## src/rtl/branch_pkg.sv

```systemverilog
// Shared constants for branch resolution: B-type funct3 codes
// and the flush FSM state encoding.
package branch_pkg;

  localparam logic [2:0] BEQ  = 3'b000;
  localparam logic [2:0] BNE  = 3'b001;
  localparam logic [2:0] BLT  = 3'b100;
  localparam logic [2:0] BGE  = 3'b101;
  localparam logic [2:0] BLTU = 3'b110;
  localparam logic [2:0] BGEU = 3'b111;

  localparam logic [0:0] IDLE  = 1'b0;
  localparam logic [0:0] FLUSH = 1'b1;

endpackage

```

## src/rtl/branch_cond_eval.sv

```systemverilog
// Combinational branch condition: funct3 plus comparator flags
// give the taken decision; reserved funct3 codes flag illegal.
module branch_cond_eval
  import branch_pkg::*;
(
  input  logic [2:0] funct3_i,
  input  logic       equal_i,
  input  logic       lt_i,
  output logic       taken_o,
  output logic       illegal_o
);

  always_comb begin
    taken_o   = 1'b0;
    illegal_o = 1'b0;
    unique case (funct3_i)
      BEQ:        taken_o = equal_i;
      BNE:        taken_o = ~equal_i;
      BLT, BLTU:  taken_o = lt_i;
      BGE, BGEU:  taken_o = ~lt_i;
      default:    illegal_o = 1'b1;
    endcase
  end

endmodule

```

## src/rtl/branch_resolve_unit.sv

```systemverilog
// EX-stage branch/jump resolution with registered redirect and timed flush.
// Optional BRU_STATS_EN adds saturating resolve/mispredict counters.
module branch_resolve_unit
  import branch_pkg::*;
#(
  parameter int XLEN         = 32,
  parameter int FLUSH_CYCLES = 2,
  parameter int STAT_W       = 32
) (
  input  logic              clk,
  input  logic              rst_n,
  input  logic              valid_i,
  input  logic              is_branch_i,
  input  logic              is_jal_i,
  input  logic              is_jalr_i,
  input  logic [2:0]        funct3_i,
  input  logic              branch_equal_i,
  input  logic              branch_lt_i,
  output logic              cmp_is_unsigned,
  input  logic [XLEN-1:0]   pc_i,
  input  logic [XLEN-1:0]   imm_i,
  input  logic [XLEN-1:0]   rs1_i,
  input  logic              pred_taken_i,
  input  logic [XLEN-1:0]   pred_target_i,
  output logic [XLEN-1:0]   link_o,
  output logic              redirect_o,
  output logic [XLEN-1:0]   redirect_pc_o,
  output logic              flush_o,
  output logic              misalign_o,
  output logic              illegal_o,
  output logic [STAT_W-1:0] stat_branches_o,
  output logic [STAT_W-1:0] stat_mispred_o
);

  localparam int CW = (FLUSH_CYCLES > 1) ? $clog2(FLUSH_CYCLES) : 1;

  logic [0:0]      state_q;
  logic [CW-1:0]   cnt_q;
  logic            cond_taken;
  logic            cond_illegal;
  logic            is_b;
  logic            taken;
  logic            illegal;
  logic            misalign;
  logic            mispred;
  logic            resolve;
  logic            do_redirect;
  logic [XLEN-1:0] br_tgt;
  logic [XLEN-1:0] jalr_tgt;
  logic [XLEN-1:0] target;
  logic [XLEN-1:0] next_pc;
  logic            redirect_q;
  logic [XLEN-1:0] redirect_pc_q;
  logic            flush_q;
  logic            misalign_q;
  logic            illegal_q;

  branch_cond_eval u_cond (
    .funct3_i  (funct3_i),
    .equal_i   (branch_equal_i),
    .lt_i      (branch_lt_i),
    .taken_o   (cond_taken),
    .illegal_o (cond_illegal)
  );

  assign cmp_is_unsigned = funct3_i[1];
  assign link_o          = pc_i + XLEN'(4);
  assign br_tgt          = pc_i + imm_i;
  assign jalr_tgt        = (rs1_i + imm_i) & ~XLEN'(1);

  // Overlapping type flags resolve as JALR > JAL > branch
  always_comb begin
    is_b   = 1'b0;
    taken  = 1'b0;
    target = br_tgt;
    if (is_jalr_i) begin
      taken  = 1'b1;
      target = jalr_tgt;
    end else if (is_jal_i) begin
      taken  = 1'b1;
    end else if (is_branch_i) begin
      is_b   = 1'b1;
      taken  = cond_taken;
    end
  end

  assign illegal  = is_b & cond_illegal;
  assign misalign = taken & (|target[1:0]);
  assign mispred  = (taken != pred_taken_i)
                  | (taken & (target != pred_target_i));
  assign resolve  = valid_i
                  & (is_branch_i | is_jal_i | is_jalr_i)
                  & (state_q == IDLE);
  assign do_redirect = resolve & mispred & ~misalign & ~illegal;
  assign next_pc     = taken ? target : link_o;

  always_ff @(posedge clk or negedge rst_n) begin
    if (!rst_n) begin
      state_q       <= IDLE;
      cnt_q         <= '0;
      redirect_q    <= 1'b0;
      redirect_pc_q <= '0;
      flush_q       <= 1'b0;
      misalign_q    <= 1'b0;
      illegal_q     <= 1'b0;
    end else begin
      redirect_q <= do_redirect;
      misalign_q <= resolve & misalign;
      illegal_q  <= resolve & illegal;
      if (do_redirect) redirect_pc_q <= next_pc;
      unique case (state_q)
        IDLE: begin
          if (do_redirect) begin
            state_q <= FLUSH;
            flush_q <= 1'b1;
            cnt_q   <= CW'(FLUSH_CYCLES - 1);
          end
        end
        FLUSH: begin
          if (cnt_q == '0) begin
            state_q <= IDLE;
            flush_q <= 1'b0;
          end else begin
            cnt_q <= cnt_q - CW'(1);
          end
        end
      endcase
    end
  end

  assign redirect_o    = redirect_q;
  assign redirect_pc_o = redirect_pc_q;
  assign flush_o       = flush_q;
  assign misalign_o    = misalign_q;
  assign illegal_o     = illegal_q;

`ifdef BRU_STATS_EN
  logic [STAT_W-1:0] br_cnt_q;
  logic [STAT_W-1:0] mp_cnt_q;

  always_ff @(posedge clk or negedge rst_n) begin
    if (!rst_n) begin
      br_cnt_q <= '0;
      mp_cnt_q <= '0;
    end else begin
      if (resolve && !(&br_cnt_q))
        br_cnt_q <= br_cnt_q + STAT_W'(1);
      if (do_redirect && !(&mp_cnt_q))
        mp_cnt_q <= mp_cnt_q + STAT_W'(1);
    end
  end

  assign stat_branches_o = br_cnt_q;
  assign stat_mispred_o  = mp_cnt_q;
`else
  assign stat_branches_o = '0;
  assign stat_mispred_o  = '0;
`endif

endmodule

```

## config.mk

```make
export PLATFORM = asap7
export DESIGN_NAME = branch_resolve_unit
export DESIGN_NICKNAME = d
export VERILOG_FILES = /design/src/rtl/branch_pkg.sv /design/src/rtl/branch_cond_eval.sv /design/src/rtl/branch_resolve_unit.sv
export SDC_FILE = /design/constraint.sdc
export NUM_CORES = 1
export LEC_CHECK = 0
export BUFFER_PORTS_ARGS = -buffer_cell BUFx4_ASAP7_75t_R
export CAP_MARGIN = 10
export CORE_UTILIZATION = 57
export CORNER = BC
export CTS_BUF_LIST = BUFx4_ASAP7_75t_R BUFx8_ASAP7_75t_R BUFx16f_ASAP7_75t_R
export DETAILED_ROUTE_END_ITERATION = 8
export HOLD_SLACK_MARGIN = 6.0
export PLACE_DENSITY = 0.84
export SYNTH_ARGS = -nofsm -noshare
export SYNTH_HDL_FRONTEND = slang
export SYNTH_SLANG_ARGS = --single-unit
export TNS_END_PERCENT = 30
```

## constraint.sdc

```tcl
# times in ps, capacitances in fF
create_clock -name clk -period 423 [get_ports clk]
set_input_delay 21.15 -clock clk [delete_from_list [all_inputs] [get_ports clk]]
set_output_delay 21.15 -clock clk [all_outputs]
set_load 2 [all_outputs]
```

==> metrics.csv <==
metric;value;unit
die area;348;um^2
critical path type;in -> reg;
CTS tree;done;
final hold slack;9.34;ps
Hold Path Depth;3;
CP required;459;ps
number of DRC markers in iteration 0;277;
Seq/Total Area, Yosys;9.11;%
CTS Sinks;38;
DP Wirelength;3.51;mm
Final Wtd Congestion;0.623;
M2 global-route usage;31.5;%
fin crit period;375;ps
# H-tree levels;2;
GR peak layer;M2;
CP max FO;13;
cell row count;61;
cell taking the most area after synthesis;XNOR2x2;
WL final;4.05;mm
first-pass GRT wire length;6.10;mm
Yosys top cell area share;9.23;%
die span in y;18.7;um
synth warn;1;
Die Span X;18.7;um
Setup TNS;0;ps
Hold Fails Final Rpt;0;
clock latency on the worst-skew pair;42;ps
Cell Area, Synth;158;um^2
vias in the first global route;12200;
All-Layer GR Usage;13.5;%
clk_skew;2.88;ps
Pleak;122;nW
number of gates resized after CTS;0;
core area;273;um^2
Worst Hold Class;in -> reg;
Worst-path clk slew;18;ps
Util after Layout;65.3;%
fin. max-slew vios;0;
Worst Reg-to-Reg Cells;6;
top cells by area, synth;XNOR2x2 (9.2%), XOR2x2 (9.2%), DFFASRHQNx1 (9.1%), BUFx2 (6.6%), AND2x2 (6.3%);
Initial Util;57.9;%
XOR/XNOR share of the synthesized area;18.7;%
Post-CTS Setup Bufs;0;
post-synthesis compound-gate area fraction;29.6;%
grt M3 use;26.7;%
Num CTS Buffers;5;
wire per inst;2.42;um
final net count;1695;
startpoint types;input port;
Power Density;7300;nW/um^2
n_diodes;0;
Avg Cell Area, Syn;0.116;um^2
Final Cycle Share;88.6;%
relative slew slack;68.8;%
commonest non-fill, non-tap cell in the layout;BUFx4;
CTS root buf;BUFx4;
outcome;finished, final reports clean;
routed vias/inst;8.08;
largest net degree at the start of global routing;43;
Area Overhead vs Synth;12.8;%
most frequent cells in the layout;BUFx4 (213), AND2x2 (113), INVx1 (94), XNOR2x2 (91), XOR2x2 (91);
DRC;0;
share of layout cells above drive strength 1;49.1;%
number of port buffers;208;
CTS Buffer Depth;2;
final setup fails;0;
VDD IR max;6.02;mV
drt pass-1 iters;4;
synth unique cells;50;
FMAX;2.67;GHz
RSZ-0062 raised after global routing;no;
GR M4 Demand/Resource;3.72;%
ys flop type;DFFASRHQNx1;
number of hold buffers added after cts;8;
Max-Cap Viols;0;
IO Pins;273;
Simple-Gate Fraction of Synth Area;29.1;%
ys async rst share;100;%
Yosys reg bits;38;
Post-Synthesis Cells;1366;
Slew @ Worst Pin;99.8;ps
GRT overflow;0;
Adder-Cell Fraction of Synth Area;3.00;%
Vias;13500;
post-route ant nets;0;
arrival time worst endpoint;411;ps
CP Capture Type;flip-flop;
largest family of logic cells by synthesized area;compound AO/OA/AOI/OAI gates;
stage by stage:
step | setup WS (ps) | cells | total power (W) | instance area, um^2
after floorplan | 30.9 | 1466 | 0.000988 | 162
after global placement | 13.0 | 1660 | 0.00121 | 177
after detailed placement | 10.3 | 1660 | 0.00122 | 177
after CTS | 54.3 | 1676 | 0.00130 | 178
after global routing | 45.3 | 1676 | 0.00134 | 178
final | 48.2 | 1676 | 0.00130 | 178
registers in the layout, indices dropped and copies added, names as in the netlist:
name           flops
flush_o            1
cnt_q              1
redirect_o         1
illegal_o          1
misalign_o         1
state_q            1
redirect_pc_o     32
layout make-up:
| cell class | count | area, um^2 |
|---|---|---|
| Multi-Input combinational cell | 1077 | 127 |
| Tie cell | 102 | 4.46 |
| Tap cell | 122 | 3.56 |
| Fill cell | 1506 | 94.8 |
| Sequential cell | 38 | 14.4 |
| Clock inverter | 3 | 0.248 |
| Clock buffer | 5 | 0.510 |
| Timing Repair Buffer | 234 | 23.7 |
| Inverter | 95 | 4.30 |
where the power goes:
part,switching [W],total [W],internal (W),leakage (nW)
clock network,0.0000486,0.0000814,0.0000328,0.560
registers,0.0000468,0.000278,0.000231,4.58
logic,0.000433,0.000942,0.000509,117
layer usage:
metal | vias to the layer above | wire length, um
M3 | 1098 | 1880
M6 | 0 | 0
M1 | 5121 | -
M2 | 7129 | 1350
M5 | 0 | 195
M7 | - | 0
M4 | 193 | 628
cells by family after synthesis:
group                      Yosys count
and+or+nand+nor                    483
adders and majority gates           35
other                                2
DFF                                 38
AOI/OAI and AO/OA                  375
xor gates and xnor gates           184
buffers and inverters              249
cells in the mapped netlist (3+ instances only):
library cell,count
AND2x2,113
AND3x1,86
AND4x1,50
AND5x1,18
AO211x2,8
AO21x1,85
AO221x1,23
AO221x2,3
AO22x1,8
AO31x2,13
AO32x1,8
AOI211x1,17
AOI21x1,27
AOI22x1,31
BUFx12f,3
BUFx2,143
BUFx4f,5
DFFASRHQNx1,38
INVx1,94
MAJx2,33
NAND2x1,57
NAND3x1,13
NOR2x1,17
NOR3x1,8
OA211x2,60
OA21x2,45
OA22x2,8
OA31x2,4
OAI21x1,27
OAI22x1,4
OR2x2,40
OR3x1,49
OR3x2,3
OR4x1,21
OR5x1,3
XNOR2x2,91
XOR2x2,91
critical path: stages:
cell and delay [ps]:
BUFx4 18, AND2x2 17, FAx1 17, INVx1 10
AO221x2 28, AOI211x1 20, AO221x2 35, AO221x2 33
OA211x2 29, OR4x1 29, NOR3x1 13, AND5x2 33
AND5x2 31, OR2x2 29, BUFx6f 25, AOI22x1 11
worst paths after layout:
check	from	end	slack (ps)
worst max-delay path	imm_i[0]	redirect_pc_o[1]$_DFFE_PN0P_	48
worst min-delay path	valid_i	misalign_o$_DFF_PN0_	9
worst max register to register	state_q$_DFF_PN0_	redirect_pc_o[28]$_DFFE_PN0P_	208
worst min register to register	redirect_pc_o[4]$_DFFE_PN0P_	redirect_pc_o[4]$_DFFE_PN0P_	38
max in group asynchronous	rst_n	redirect_pc_o[21]$_DFFE_PN0P_	347
min in group asynchronous	rst_n	redirect_pc_o[19]$_DFFE_PN0P_	13
No activity file was read; power rests on OpenSTA's default activity.
